`config.mk`:
```
export PLATFORM = asap7
export DESIGN_NAME = hdmi_line_fetch_ctrl
export DESIGN_NICKNAME = d
export VERILOG_FILES = /design/src/rtl/hdmi_line_fetch_ctrl.sv
export SDC_FILE = /design/constraint.sdc
export NUM_CORES = 1
export LEC_CHECK = 0
export BUFFER_PORTS_ARGS = -buffer_cell BUFx3_ASAP7_75t_R
export CELL_PAD_IN_SITES_DETAIL_PLACEMENT = 1
export CELL_PAD_IN_SITES_GLOBAL_PLACEMENT = 2
export CORE_AREA = 3 3 15.9 16.1
export CORNER = TC
export DETAILED_ROUTE_END_ITERATION = 12
export DIE_AREA = 0 0 18.9 19.1
export GPL_ROUTABILITY_DRIVEN = 0
export PLACE_DENSITY_LB_ADDON = 0.1
export SKIP_LAST_GASP = 1
export SYNTH_ARGS = -nofsm -noshare
export SYNTH_HDL_FRONTEND = slang
export SYNTH_SLANG_ARGS = --single-unit
```
`constraint.sdc`:
```
# times in ps, capacitances in fF
create_clock -name clk -period 740 [get_ports clk]
set_input_delay 37 -clock clk [delete_from_list [all_inputs] [get_ports clk]]
set_output_delay 37 -clock clk [all_outputs]
set_load 3 [all_outputs]
```
`src/rtl/hdmi_line_fetch_ctrl.sv`:
```
// hdmi_line_fetch_ctrl: fetches one video line per transmitter request as a
// series of Avalon-MM burst reads from the front frame buffer, and manages
// front/back buffer swapping and the frame-ready flag.
// Optional feature macro: HDMI_FETCH_OVERRUN_DET_EN (adds the sticky overrun_o
// flag and a saturating dropped-request counter).
module hdmi_line_fetch_ctrl #(
  parameter int unsigned ADDR_WIDTH      = 32,
  parameter int unsigned WORDS_PER_LINE  = 1280,
  parameter int unsigned LINES           = 720,
  parameter int unsigned BURST_LEN       = 64,
  parameter int unsigned MAX_OUTSTANDING = 4,
  parameter logic [ADDR_WIDTH-1:0] FB0_BASE = 32'h0000_0000,
  parameter logic [ADDR_WIDTH-1:0] FB1_BASE = 32'h0040_0000
) (
  input  logic                  clk,
  input  logic                  reset,
  input  logic                  enable_i,
  input  logic                  line_request_i,
  input  logic                  wr_frame_done_i,
  output logic                  wr_buffer_sel_o,
  output logic                  frame_buffer_ready_o,
  output logic                  line_busy_o,
  output logic                  line_done_o,
  output logic [ADDR_WIDTH-1:0] avm_address_o,
  output logic                  avm_read_o,
  output logic [7:0]            avm_burstcount_o,
  input  logic                  avm_waitrequest_i,
  input  logic                  avm_readdatavalid_i
`ifdef HDMI_FETCH_OVERRUN_DET_EN
  ,
  output logic                  overrun_o
`endif
);

  localparam int unsigned BURSTS = WORDS_PER_LINE / BURST_LEN;
  localparam int unsigned BIDX_W = (BURSTS > 1) ? $clog2(BURSTS) : 1;
  localparam int unsigned LINE_W = (LINES > 1) ? $clog2(LINES) : 1;
  localparam int unsigned OUT_W  = $clog2(MAX_OUTSTANDING + 1);
  localparam int unsigned BEAT_W = (BURST_LEN > 1) ? $clog2(BURST_LEN) : 1;
  localparam int unsigned RET_W  = $clog2(WORDS_PER_LINE + 1);

  typedef enum logic [1:0] {
    IDLE  = 2'd0,
    ISSUE = 2'd1,
    DRAIN = 2'd2
  } state_e;

  state_e                state_q, state_d;
  logic                  front_q, front_d;
  logic                  wr_sel_q, wr_sel_d;
  logic                  swap_pend_q, swap_pend_d;
  logic                  ready_q, ready_d;
  logic                  busy_q, busy_d;
  logic                  done_q, done_d;
  logic                  read_q, read_d;
  logic [ADDR_WIDTH-1:0] addr_q, addr_d;
  logic [LINE_W-1:0]     line_cnt_q, line_cnt_d;
  logic [BIDX_W-1:0]     burst_idx_q, burst_idx_d;
  logic [OUT_W-1:0]      outstanding_q, outstanding_d;
  logic [BEAT_W-1:0]     beat_cnt_q, beat_cnt_d;
  logic [RET_W-1:0]      ret_cnt_q, ret_cnt_d;
  logic                  accept;
  logic                  burst_done;
  logic [ADDR_WIDTH-1:0] word_off;
`ifdef HDMI_FETCH_OVERRUN_DET_EN
  logic                  overrun_q, overrun_d;
  logic [15:0]           drop_cnt_q, drop_cnt_d;
`endif

  // Next-state logic: fetch sequencing, return counting, buffer swap
  always_comb begin
    state_d       = state_q;
    front_d       = front_q;
    swap_pend_d   = swap_pend_q | wr_frame_done_i;
    ready_d       = ready_q;
    busy_d        = busy_q;
    done_d        = 1'b0;
    read_d        = read_q;
    addr_d        = addr_q;
    line_cnt_d    = line_cnt_q;
    burst_idx_d   = burst_idx_q;
    outstanding_d = outstanding_q;
    beat_cnt_d    = beat_cnt_q;
    ret_cnt_d     = ret_cnt_q + RET_W'(avm_readdatavalid_i);
    word_off      = '0;
`ifdef HDMI_FETCH_OVERRUN_DET_EN
    overrun_d     = overrun_q;
    drop_cnt_d    = drop_cnt_q;
`endif

    accept     = read_q & ~avm_waitrequest_i;
    burst_done = avm_readdatavalid_i & (beat_cnt_q == BEAT_W'(BURST_LEN - 1));

    if (avm_readdatavalid_i) begin
      beat_cnt_d = burst_done ? '0 : beat_cnt_q + BEAT_W'(1);
    end

    // Simultaneous issue and completion cancel out
    if (accept && !burst_done) begin
      outstanding_d = outstanding_q + OUT_W'(1);
    end else if (!accept && burst_done) begin
      outstanding_d = outstanding_q - OUT_W'(1);
    end

    unique case (state_q)
      IDLE: begin
        if (!enable_i) begin
          line_cnt_d = '0;
        end else if (line_request_i) begin
          // Swap only at a frame boundary so a frame is never torn
          if ((line_cnt_q == '0) && (swap_pend_q || wr_frame_done_i)) begin
            front_d     = ~front_q;
            swap_pend_d = 1'b0;
            ready_d     = 1'b1;
          end
          burst_idx_d = '0;
          ret_cnt_d   = '0;
          busy_d      = 1'b1;
          read_d      = (outstanding_d < OUT_W'(MAX_OUTSTANDING));
          state_d     = ISSUE;
        end
      end
      ISSUE: begin
        if (accept && (burst_idx_q == BIDX_W'(BURSTS - 1))) begin
          read_d  = 1'b0;
          state_d = DRAIN;
        end else begin
          if (accept) begin
            burst_idx_d = burst_idx_q + BIDX_W'(1);
          end
          read_d = (outstanding_d < OUT_W'(MAX_OUTSTANDING));
        end
      end
      DRAIN: begin
        if (ret_cnt_d == RET_W'(WORDS_PER_LINE)) begin
          done_d     = 1'b1;
          busy_d     = 1'b0;
          line_cnt_d = (line_cnt_q == LINE_W'(LINES - 1)) ? '0 : line_cnt_q + LINE_W'(1);
          state_d    = IDLE;
        end
      end
      default: state_d = IDLE;
    endcase

    // Address only moves while issuing, so it is stable under waitrequest
    if (state_d == ISSUE) begin
      word_off = ADDR_WIDTH'(line_cnt_d) * ADDR_WIDTH'(WORDS_PER_LINE)
               + ADDR_WIDTH'(burst_idx_d) * ADDR_WIDTH'(BURST_LEN);
      addr_d   = (front_d ? FB1_BASE : FB0_BASE) + (word_off << 2);
    end

    wr_sel_d = ~front_d;

`ifdef HDMI_FETCH_OVERRUN_DET_EN
    if (line_request_i && (state_q != IDLE)) begin
      overrun_d = 1'b1;
      if (drop_cnt_q != 16'hFFFF) begin
        drop_cnt_d = drop_cnt_q + 16'd1;
      end
    end
`endif
  end

  // State and output registers
  always_ff @(posedge clk or posedge reset) begin
    if (reset) begin
      state_q       <= IDLE;
      front_q       <= 1'b0;
      wr_sel_q      <= 1'b1;
      swap_pend_q   <= 1'b0;
      ready_q       <= 1'b0;
      busy_q        <= 1'b0;
      done_q        <= 1'b0;
      read_q        <= 1'b0;
      addr_q        <= '0;
      line_cnt_q    <= '0;
      burst_idx_q   <= '0;
      outstanding_q <= '0;
      beat_cnt_q    <= '0;
      ret_cnt_q     <= '0;
    end else begin
      state_q       <= state_d;
      front_q       <= front_d;
      wr_sel_q      <= wr_sel_d;
      swap_pend_q   <= swap_pend_d;
      ready_q       <= ready_d;
      busy_q        <= busy_d;
      done_q        <= done_d;
      read_q        <= read_d;
      addr_q        <= addr_d;
      line_cnt_q    <= line_cnt_d;
      burst_idx_q   <= burst_idx_d;
      outstanding_q <= outstanding_d;
      beat_cnt_q    <= beat_cnt_d;
      ret_cnt_q     <= ret_cnt_d;
    end
  end

`ifdef HDMI_FETCH_OVERRUN_DET_EN
  // Sticky overrun flag and dropped-request debug counter
  always_ff @(posedge clk or posedge reset) begin
    if (reset) begin
      overrun_q  <= 1'b0;
      drop_cnt_q <= '0;
    end else begin
      overrun_q  <= overrun_d;
      drop_cnt_q <= drop_cnt_d;
    end
  end

  assign overrun_o = overrun_q;
`endif

  assign wr_buffer_sel_o      = wr_sel_q;
  assign frame_buffer_ready_o = ready_q;
  assign line_busy_o          = busy_q;
  assign line_done_o          = done_q;
  assign avm_address_o        = addr_q;
  assign avm_read_o           = read_q;
  assign avm_burstcount_o     = 8'(BURST_LEN);

endmodule

```
==> results of run 1 <==
## worst min-delay path by stage
stage | from | to | depth (start not counted)
floorplan | wr_frame_done_i | swap_pend_q$_DFF_PP0_ | 2
global placement | frame_buffer_ready_o$_DFFE_PP0P_ | frame_buffer_ready_o$_DFFE_PP0P_ | 1
detailed placement | frame_buffer_ready_o$_DFFE_PP0P_ | frame_buffer_ready_o$_DFFE_PP0P_ | 1
CTS | avm_readdatavalid_i | ret_cnt_q[0]$_DFF_PP0_ | 3
global route | wr_frame_done_i | swap_pend_q$_DFF_PP0_ | 4
finish | wr_frame_done_i | swap_pend_q$_DFF_PP0_ | 4
## cells by family after synthesis
family | count (synthesis) | synth area share (%)
AO/OA/AOI/OAI | 90 | 16.4
XOR/XNOR | 42 | 10.5
adder cells (fa/ha/maj) | 11 | 2.67
buffers and inverters | 91 | 8.17
flip-flops | 60 | 35.0
other | 2 | 0.135
AND/OR/NAND/NOR | 180 | 27.1
## registers in the layout, summed over array words and instances, names as in the netlist
signal and flops:
avm_address_o 16, ret_cnt_q 11, line_cnt_q 10, beat_cnt_q 6
burst_idx_q 5, outstanding_q 3, state_q 2, avm_read_o 1
frame_buffer_ready_o 1, front_q 1, line_busy_o 1, line_done_o 1
swap_pend_q 1, wr_buffer_sel_o 1
## Yosys cell counts (5+ instances only)
| cell | count |
|---|---|
| AO21x1 | 25 |
| OA211x2 | 5 |
| OR3x1 | 27 |
| AND4x1 | 7 |
| MAJx2 | 7 |
| BUFx2 | 33 |
| AND3x1 | 17 |
| INVx1 | 50 |
| OR5x1 | 7 |
| AOI21x1 | 10 |
| AND2x2 | 32 |
| XNOR2x2 | 21 |
| OAI21x1 | 14 |
| NAND2x1 | 29 |
| XOR2x2 | 14 |
| OR2x2 | 14 |
| AO22x1 | 5 |
| NOR2x1 | 19 |
| DFFASRHQNx1 | 60 |
| XNOR2x1 | 7 |
| OR4x1 | 11 |
| OA21x2 | 14 |
## report_power, final
| part | internal (uW) | leakage [uW] | switching [uW] |
|---|---|---|---|
| Sequential | 114 | 0.00969 | 27.5 |
| Combinational | 69.6 | 0.0465 | 68.1 |
| Clock | 33.9 | 0.00193 | 36.4 |
| Total | 218 | 0.0581 | 132 |
## layout make-up
class,instances,area (sq um)
clock inverter,3,0.262
fill,1079,90.0
sequential,60,22.7
tie,84,3.67
inverter,55,2.54
tap,94,2.74
multi-input combinational,323,36.9
timing repair buffer,34,2.95
clock buffer,11,1.30
## metal layers
metal	wire, microns	global-route usage [%]	vias up
M1	-	-	1668
M2	607	10.7	2383
M3	599	8.26	179
M4	78	1.53	30
M5	37	1.19	0
M6	0	0	0
M7	0	0	-
## worst max-delay path, delay by kind of cell (launching register included)
family,cells,cell delay [ps]
xor gates and xnor gates,2,78
AOI/OAI and AO/OA,2,63
adders and majority gates,1,63
and+or+nand+nor,9,385
DFF,1,80
## metrics by stage
step           area [sq um]  util, %  cells  hold slack [ps]  worst slack (ps)
2_1_floorplan          68.6        -    558             41.5              69.4
3_3_place_gp           71.4     43.8    648             55.8              69.9
3_5_place_dp           71.4     43.8    648             56.1              62.2
4_1_cts                73.0     44.8    663            0.540              57.8
5_1_grt                73.1     44.8    664             5.82              38.2
6_report               73.1     44.8    664             9.30              61.8
## repair_timing
action | CTS | global route
endpoints found under the setup margin | 0 | 0
endpoints found under the hold margin | 2 | 2
hold buffers | 1 | 1
==> impl_metrics.csv, run 1 <==
group,metric,value,unit
floorplanning,die_area,361,sq um
drt,ant_nets,0,
timing,hold_viol,0,
clock_network,htree_levels,3,
logic_synthesis,ys_async_sr_fraction,100,%
cells_and_area,final_nets,578,
worst_setup_path,critPathKind,"flop to flop",
floorplanning,core-area,163,sq um
worst_setup_path,reg2reg_to,"avm_address_o[21]$_DFFE_PP0P_",
floorplanning,start_util,39.9,%
global_route,grt_pass1_vias,4018,
worst_setup_path,crit_path_end_kind,"flop",
logic_synthesis,ys_seq_area_share,35.0,%
floorplanning,ios,52,
global_route,grt_pass1_wl,2.10,mm
floorplanning,die_w,18.9,microns
global_route,grt_overflow,0,
clock_network,postCtsSetupRepairBufs,0,
clock_network,cts_made_buffers,9,
clock_network,clk_latency,63,ps
clock_network,numClockSinks,60,
logic_synthesis,synthCells,476,
worst_setup_path,startpoint,"ret_cnt_q[2]$_DFF_PP0_",
worst_setup_path,startpoint_type,"flop",
cells_and_area,antenna_cells,0,
clock_network,cts_tree,"done",
logic_synthesis,yosysUniqueCellTypes,48,
timing,relSlewSlack,35.6,%
logic_synthesis,synthFlopType,"DFFASRHQNx1",
drt,vias_per_cell,6.42,
logic_synthesis,ys_ff_latch,60,
clock_network,clk_pin_slew_worst_paths,21,ps
drt,dr_total_vias,4260,
cells_and_area,final_cell_mix,"61 x TIEHIx1, 60 x DFFASRHQNx1, 49 x INVx1",
floorplanning,dieHeight,19.1,microns
hold_path,hold_path.class,"input port to flop",
worst_setup_path,slowest_stage,"DFFASRHQNx1",
logic_synthesis,ys_warn_count,1,
timing,setup_tns,0,ps
pwr,totalPowerFinal,350,uW
drt,drtIter0Drc,48,
cells_and_area,area_growth,12.4,%
pwr,ir_worst_vdd,0.00119,V
clock_network,cts_buffer_depth,2,
drt,drc,0,
timing,skew,3.41,ps
placed_design,dp_hpwl,1.05,mm
pwr,p_leak,0.0581,uW
timing,setup_viol,0,
worst_setup_path,r2r_start,"ret_cnt_q[2]$_DFF_PP0_",
flow_run,maxCapViolations,0,
timing,period_minus_slack,678,ps
global_route,grt_max_degree,61,
worst_setup_path,worstPathMaxFanout,8,
pwr,powerDensity,4790,nW/um^2
timing,worst_pin_slew,206,ps
placed_design,numPortBuffers,27,
logic_synthesis,synth.top_cell.area_share,35.0,%
worst_setup_path,worstPathRequired,798,ps
worst_setup_path,r2r_setup_slack,62,ps
timing,period_share,91.6,%
clock_network,cts_root_buf,"BUFx4",
timing,fmax,1.47,GHz
drt,avgRoutedWirePerCell,1.99,microns
timing,rsz0062_at_grt,"false",
global_route,globalRouteTotalUtil,4.46,%
drt,wl,1.32,mm
worst_setup_path,max_stage_delay,80,ps
timing,slew_viol_final,0,
logic_synthesis,avgSynthCellArea,0.137,sq um
floorplanning,rows,47,
worst_setup_path,endpoint,"avm_address_o[21]$_DFFE_PP0P_",
run_status,status,"finished clean",
logic_synthesis,synth_area_leaders,"DFFASRHQNx1 35%, XNOR2x2 5.2%, AND2x2 4.3%",
worst_setup_path,reg2regPathDepth,14,
cells_and_area,mostFrequentLayoutCell,"TIEHIx1",
worst_setup_path,arrival,736,ps
worst_setup_path,crit_path_cell_trace,"OR2x2, OR5x1, XOR2x2, OR4x2, OR4x1, NAND2x2, XNOR2x2, AND2x2, FAx1, OR3x2, AO211x2, AO211x2, OR5x1, AND5x2",
drt,drtPass1Iterations,3,
clock_network,post_cts_resized,0,
logic_synthesis,synth.largest_area_cell,"DFFASRHQNx1",
logic_synthesis,syn_area,65.0,sq um
cells_and_area,drive_gt1_share,31.2,%
No activity file was read; power rests on OpenSTA's default activity.
==> inputs of run 2 (changes only) <==
==> config.mk (replaced) <==
export PLATFORM = asap7
export DESIGN_NAME = hdmi_line_fetch_ctrl
export DESIGN_NICKNAME = d
export VERILOG_FILES = /design/src/rtl/hdmi_line_fetch_ctrl.sv
export SDC_FILE = /design/constraint.sdc
export NUM_CORES = 1
export LEC_CHECK = 0
export BUFFER_PORTS_ARGS = -buffer_cell BUFx3_ASAP7_75t_R
export CORE_AREA = 3 3 14.1 14.3
export CORNER = TC
export DETAILED_ROUTE_END_ITERATION = 12
export DIE_AREA = 0 0 17.1 17.3
export GPL_ROUTABILITY_DRIVEN = 0
export PLACE_DENSITY = 0.78
export SKIP_LAST_GASP = 1
export SYNTH_ARGS = -nofsm -noshare
export SYNTH_HDL_FRONTEND = slang
export SYNTH_SLANG_ARGS = --single-unit
==> constraint.sdc (replaced) <==
# times in ps, capacitances in fF
create_clock -name clk -period 590 [get_ports clk]
set_input_delay 29.5 -clock clk [delete_from_list [all_inputs] [get_ports clk]]
set_output_delay 29.5 -clock clk [all_outputs]
set_load 3 [all_outputs]
==> impl_metrics.csv, run 2 (synthesized netlist as in run 1, its figures left out) <==
group,metric,value,unit
pwr,powerDensity,5870,nW/um^2
hold_path,hold_path.class,"input port to async pin",
timing,setup_viol,7,
floorplanning,die_area,296,sq um
floorplanning,start_util,54.4,%
worst_setup_path,reg2regPathDepth,15,
timing,relSlewSlack,46.8,%
placed_design,dp.cells,696,
worst_setup_path,arrival,673,ps
drt,ant_nets,0,
worst_setup_path,critPathKind,"flop to flop",
clock_network,clk_pin_slew_worst_paths,22,ps
timing,fmax,1.62,GHz
timing,period_share,104,%
drt,drc,0,
cells_and_area,antenna_cells,0,
clock_network,cts_tree,"done",
placed_design,dp_hpwl,996,microns
drt,m3_length,634,microns
clock_network,cts_root_buf,"BUFx4",
floorplanning,die_w,17.1,microns
pwr,p_leak,0.0744,uW
clock_network,clk_latency,63,ps
placed_design,numPortBuffers,27,
drt,vias_per_cell,6.45,
worst_setup_path,crit_path_end_kind,"flop",
timing,hold_ws,1.66,ps
cells_and_area,final_cell_mix,"108 x BUFx3, 61 x TIEHIx1, 60 x DFFASRHQNx1",
timing,skew,4.25,ps
clock_network,htree_levels,3,
floorplanning,core-area,120,sq um
drt,drtPass1Iterations,3,
flow_run,maxCapViolations,0,
global_route,grt_pass1_wl,2.06,mm
run_status,violations,"setup timing",
drt,wl,1.28,mm
drt,dr_total_vias,4705,
global_route,grt_pass1_vias,4328,
drt,wl_m4,124,microns
global_route,globalRouteTotalUtil,5.11,%
floorplanning,ios,52,
worst_setup_path,startpoint_type,"flop",
global_route,grt_max_degree,40,
clock_network,numClockSinks,60,
timing,slew_viol_final,0,
global_route,grt_overflow,0,
worst_setup_path,worstPathMaxFanout,4,
floorplanning,dieHeight,17.3,microns
cells_and_area,drive_gt1_share,40.3,%
cells_and_area,area_growth,23.3,%
worst_setup_path,worstPathRequired,647,ps
drt,wirelength_m2,493,microns
timing,finalWorstSetupSlack,-25.7,ps
drt,avgRoutedWirePerCell,1.75,microns
pwr,ir_worst_vdd,0.00528,V
cells_and_area,largest_reg_flops,16,
cells_and_area,mostFrequentLayoutCell,"BUFx3",
clock_network,cts_buffer_depth,2,
timing,worst_pin_slew,170,ps
timing,period_minus_slack,616,ps
cells_and_area,finalNonFillerCells,730,
cells_and_area,final_nets,656,
clock_network,cts_made_buffers,9,
drt,drtIter0Drc,125,
timing,hold_viol,0,
run_status,status,"complete, but fails checks",
timing,rsz0062_at_grt,"true",
floorplanning,rows,40,
==> run 2: cell count changes in the layout (fill, tap and decap cells not counted), moves of 2 or more <==
| cell | previous run | this run |
|---|---|---|
| INVx3 | 2 | 4 |
| AO22x1 | 5 | 3 |
| AND2x4 | 1 | 3 |
| BUFx3 | 32 | 108 |
| BUFx6f | 0 | 3 |
| AO22x2 | 0 | 2 |
| AND2x2 | 32 | 30 |
==> run 2: critical path, cell delays in order (launching register included) <==
cell and delay [ps]:
DFFASRHQNx1 72, OR4x1 40, OR4x1 47, OA21x2 30, OR4x2 48, BUFx3 23, OR3x1 33, AO22x2 33
INVx2 13, FAx1 54, INVx1 23, OA211x2 49, OR3x1 41, AO211x2 31, OR5x1 44, AND5x2 27
==> run 2: what timing repair did <==
| action | CTS | global route |
|---|---|---|
| cloned | 0 | 0 |
| resized for setup | 1 | 4 |
| endpoints found under the setup margin | 7 | 7 |
| hold endpoints to repair | 2 | 0 |
| pin swaps | 18 | 18 |
| hold buffers | 1 | 0 |
| setup buffers | 10 | 7 |
==> run 2: final timing paths <==
kind | start | endpoint | slack [ps]
max in group asynchronous | reset | avm_address_o[20]$_DFFE_PP0P_ | 479
min in group clk | wr_frame_done_i | swap_pend_q$_DFF_PP0_ | 3
max reg2reg | ret_cnt_q[4]$_DFF_PP0_ | avm_address_o[21]$_DFFE_PP0P_ | -26
min reg2reg | frame_buffer_ready_o$_DFFE_PP0P_ | frame_buffer_ready_o$_DFFE_PP0P_ | 55
max | ret_cnt_q[4]$_DFF_PP0_ | avm_address_o[21]$_DFFE_PP0P_ | -26
min | reset | beat_cnt_q[0]$_DFFE_PP0P_ | 2
==> run 2: power breakdown <==
part | leakage [uW] | total (uW) | switching, uW | internal, uW
clock network | 0.00234 | 98.4 | 48.0 | 50.4
registers | 0.00969 | 169 | 25.7 | 143
logic | 0.0624 | 204 | 99.2 | 104
total | 0.0744 | 471 | 173 | 298
==> run 2: layout make-up <==
class / instances / area, sq um
tie: 84 / 3.67
timing repair buffer: 112 / 9.96
fill: 587 / 39.4
inverter: 55 / 2.57
clock inverter: 4 / 0.350
sequential: 60 / 22.7
tap: 80 / 2.33
clock buffer: 12 / 1.50
multi-input combinational: 323 / 37.0
==> run 2: layer usage <==
layer  GRT usage [%]  vias to the layer above  part of all wire [%]
M1                 -                     1826                     -
M2              11.7                     2586                    39
M3              10.2                      259                    50
M4              1.65                       34                   9.7
M5              1.19                        0                   2.1
M6                 0                        0                     0
M7                 0                        -                     0
==> run 2: through the flow <==
step	worst slack [ps]	TNS (ps)	power (uW)	util, %	area [sq um]
4_1_cts	-14.3	-30.2	470	66.4	79.4
3_3_place_gp	-24.1	-69.5	366	64.0	76.5
5_1_grt	-37.0	-166	489	67.0	80.1
3_5_place_dp	-29.5	-113	370	64.0	76.5
6_report	-25.7	-76.4	471	67.0	80.1
2_1_floorplan	-70.4	-326	327	-	68.7
==> inputs of run 3 (changes only) <==
--- a/config.mk
+++ b/config.mk
@@ -6,12 +6,12 @@
 export NUM_CORES = 1
 export LEC_CHECK = 0
 export BUFFER_PORTS_ARGS = -buffer_cell BUFx3_ASAP7_75t_R
-export CORE_AREA = 3 3 14.1 14.3
+export CORE_AREA = 3 3 15 15.2
 export CORNER = TC
 export DETAILED_ROUTE_END_ITERATION = 12
-export DIE_AREA = 0 0 17.1 17.3
+export DIE_AREA = 0 0 18 18.2
 export GPL_ROUTABILITY_DRIVEN = 0
-export PLACE_DENSITY = 0.78
+export PLACE_DENSITY = 0.68
 export SKIP_LAST_GASP = 1
 export SYNTH_ARGS = -nofsm -noshare
 export SYNTH_HDL_FRONTEND = slang
==> impl_metrics.csv, run 3 (synthesized netlist as in run 1, its figures left out) <==
group,metric,value,unit
global_route,globalRouteTotalUtil,4.73,%
cells_and_area,stdcell_area,80.9,sq um
pwr,pwr-share-clk,20.8,%
drt,drc,0,
pwr,p_seq_share,35.6,%
pwr,switchingPower,175,uW
clock_network,cts_root_buf,"BUFx4",
placed_design,place_area,77.4,sq um
worst_setup_path,crit_path_cell_trace,"OR2x2, OR5x1, XOR2x2, OR4x2, BUFx6f, OR3x1, AO22x2, INVx2, FAx1, INVx1, OA211x2, OR3x1, AO211x2, OR5x1, AND5x2",
clock_network,clk_pin_slew_worst_paths,23,ps
global_route,grt_max_degree,41,
floorplanning,dieHeight,18.2,microns
floorplanning,die_area,328,sq um
clock_network,cts_made_buffers,9,
drt,avgRoutedWirePerCell,1.71,microns
placed_design,dp.cells,710,
pwr,p_leak,0.0752,uW
global_route,grt_pass1_vias,4318,
pwr,internal_power,295,uW
placed_design,dp_hpwl,1.02,mm
cells_and_area,fillers,713,
worst_setup_path,worstPathMaxFanout,4,
run_status,violations,"hold timing, setup timing",
worst_setup_path,startpoint,"ret_cnt_q[4]$_DFF_PP0_",
placed_design,place_ws,-32.8,ps
floorplanning,ios,52,
pwr,powerDensity,5810,nW/um^2
drt,ant_nets,0,
cells_and_area,drive_gt1_share,40.6,%
drt,m3_length,619,microns
timing,finalWorstSetupSlack,-12.5,ps
clock_network,clk_latency,65,ps
floorplanning,rows,44,
drt,wl_m4,92,microns
cells_and_area,final_nets,657,
drt,drtIter0Drc,55,
worst_setup_path,critPathKind,"flop to flop",
drt,wl,1.26,mm
placed_design,numPortBuffers,27,
cells_and_area,mostFrequentLayoutCell,"BUFx3",
pwr,power_frac_comb,43.6,%
global_route,grt_pass1_wl,2.02,mm
timing,rsz0062_at_grt,"true",
drt,vias_per_cell,6.19,
drt,wirelength_m2,506,microns
worst_setup_path,max_stage_delay,67,ps
hold_path,hold_path.class,"input port to async pin",
clock_network,cts_tree,"done",
clock_network,cts_buffer_depth,2,
worst_setup_path,worstPathRequired,650,ps
worst_setup_path,crit_path_end_kind,"flop",
worst_setup_path,startpoint_type,"flop",
clock_network,htree_levels,3,
clock_network,numClockSinks,60,
timing,setup_viol,2,
cells_and_area,antenna_cells,0,
cells_and_area,final_cell_mix,"104 x BUFx3, 61 x TIEHIx1, 60 x DFFASRHQNx1",
pwr,totalPowerFinal,470,uW
drt,drtPass1Iterations,4,
floorplanning,core-area,142,sq um
cells_and_area,area_growth,24.4,%
timing,slew_viol_final,0,
timing,skew,4.34,ps
timing,period_minus_slack,602,ps
timing,hold_ws,-0.737,ps
drt,dr_total_vias,4576,
cells_and_area,finalNonFillerCells,739,
worst_setup_path,slowest_stage,"DFFASRHQNx1",
timing,hold_viol,2,
cells_and_area,largest_reg_flops,16,
timing,period_share,102,%
timing,fmax,1.66,GHz
timing,relSlewSlack,45.5,%
floorplanning,die_w,18,microns
cells_and_area,fin_util,57.0,%
worst_setup_path,r2r_start,"ret_cnt_q[4]$_DFF_PP0_",
flow_run,maxCapViolations,0,
worst_setup_path,arrival,662,ps
floorplanning,start_util,45.8,%
global_route,grt_overflow,0,
timing,worst_pin_slew,175,ps
pwr,ir_worst_vdd,0.00182,V
pwr,sw_frac_of_total,37.3,%
run_status,status,"complete, but fails checks",
[run 3: layout make-up]
cell class / count / area, sq um / area share (%)
Multi-Input combinational cell: 323 / 37.0 / 45.8
Clock inverter: 5 / 0.700 / 0.865
Clock buffer: 11 / 1.33 / 1.64
Sequential cell: 60 / 22.7 / 28.1
Inverter: 55 / 2.55 / 3.16
Timing Repair Buffer: 113 / 10.3 / 12.7
Tap cell: 88 / 2.57 / 3.17
Tie cell: 84 / 3.67 / 4.54
[run 3: final timing paths]
path                                               endpoint  slack, ps  cells after the start
min in group clk           frame_buffer_ready_o$_DFFE_PP0P_          5                      4
max in group asynchronous     avm_address_o[15]$_DFFE_PP0P_        481                      3
min reg2reg                frame_buffer_ready_o$_DFFE_PP0P_         55                      1
min                               beat_cnt_q[1]$_DFFE_PP0P_       -0.7                      2
max reg2reg                   avm_address_o[21]$_DFFE_PP0P_        -12                     15
max                           avm_address_o[21]$_DFFE_PP0P_        -12                     15
[run 3: power by group through the flow]
stage	clock network [uW]	logic, uW	registers [uW]
global route	105	216	169
detailed placement	0	203	171
global placement	0	200	170
finish	97.9	205	167
floorplan	0	153	173
CTS	100	205	167
[run 3: metal layers]
layer  GRT usage, %  part of all wire, %
M7                0                    0
M6                0                    0
M5             1.70                  3.6
M4             1.61                  7.3
M3             9.55                   49
M2             10.1                   40
[run 3: critical path: cells and delay by family, from the launching register on]
family	cells	cell delay (ps)
fa+ha+maj	1	51
simple gates	7	277
flops	1	67
xor+xnor	1	33
compound gates	3	110
buf+inv	3	56
[run 3: repair_timing]
action,in CTS,in global routing
hold buffers,2,0
pin swaps,18,17
gates resized for setup,2,3
setup buffers,5,6
hold endpoints to repair,2,0
setup endpoints to repair,7,7
[run 3: stage by stage]
stage | TNS, ps | hold slack, ps
floorplan | -326 | 34.0
global placement | -77.6 | 52.8
detailed placement | -138 | 54.0
CTS | -17.3 | 0.162
global route | -123 | 0.341
finish | -14.2 | -0.737
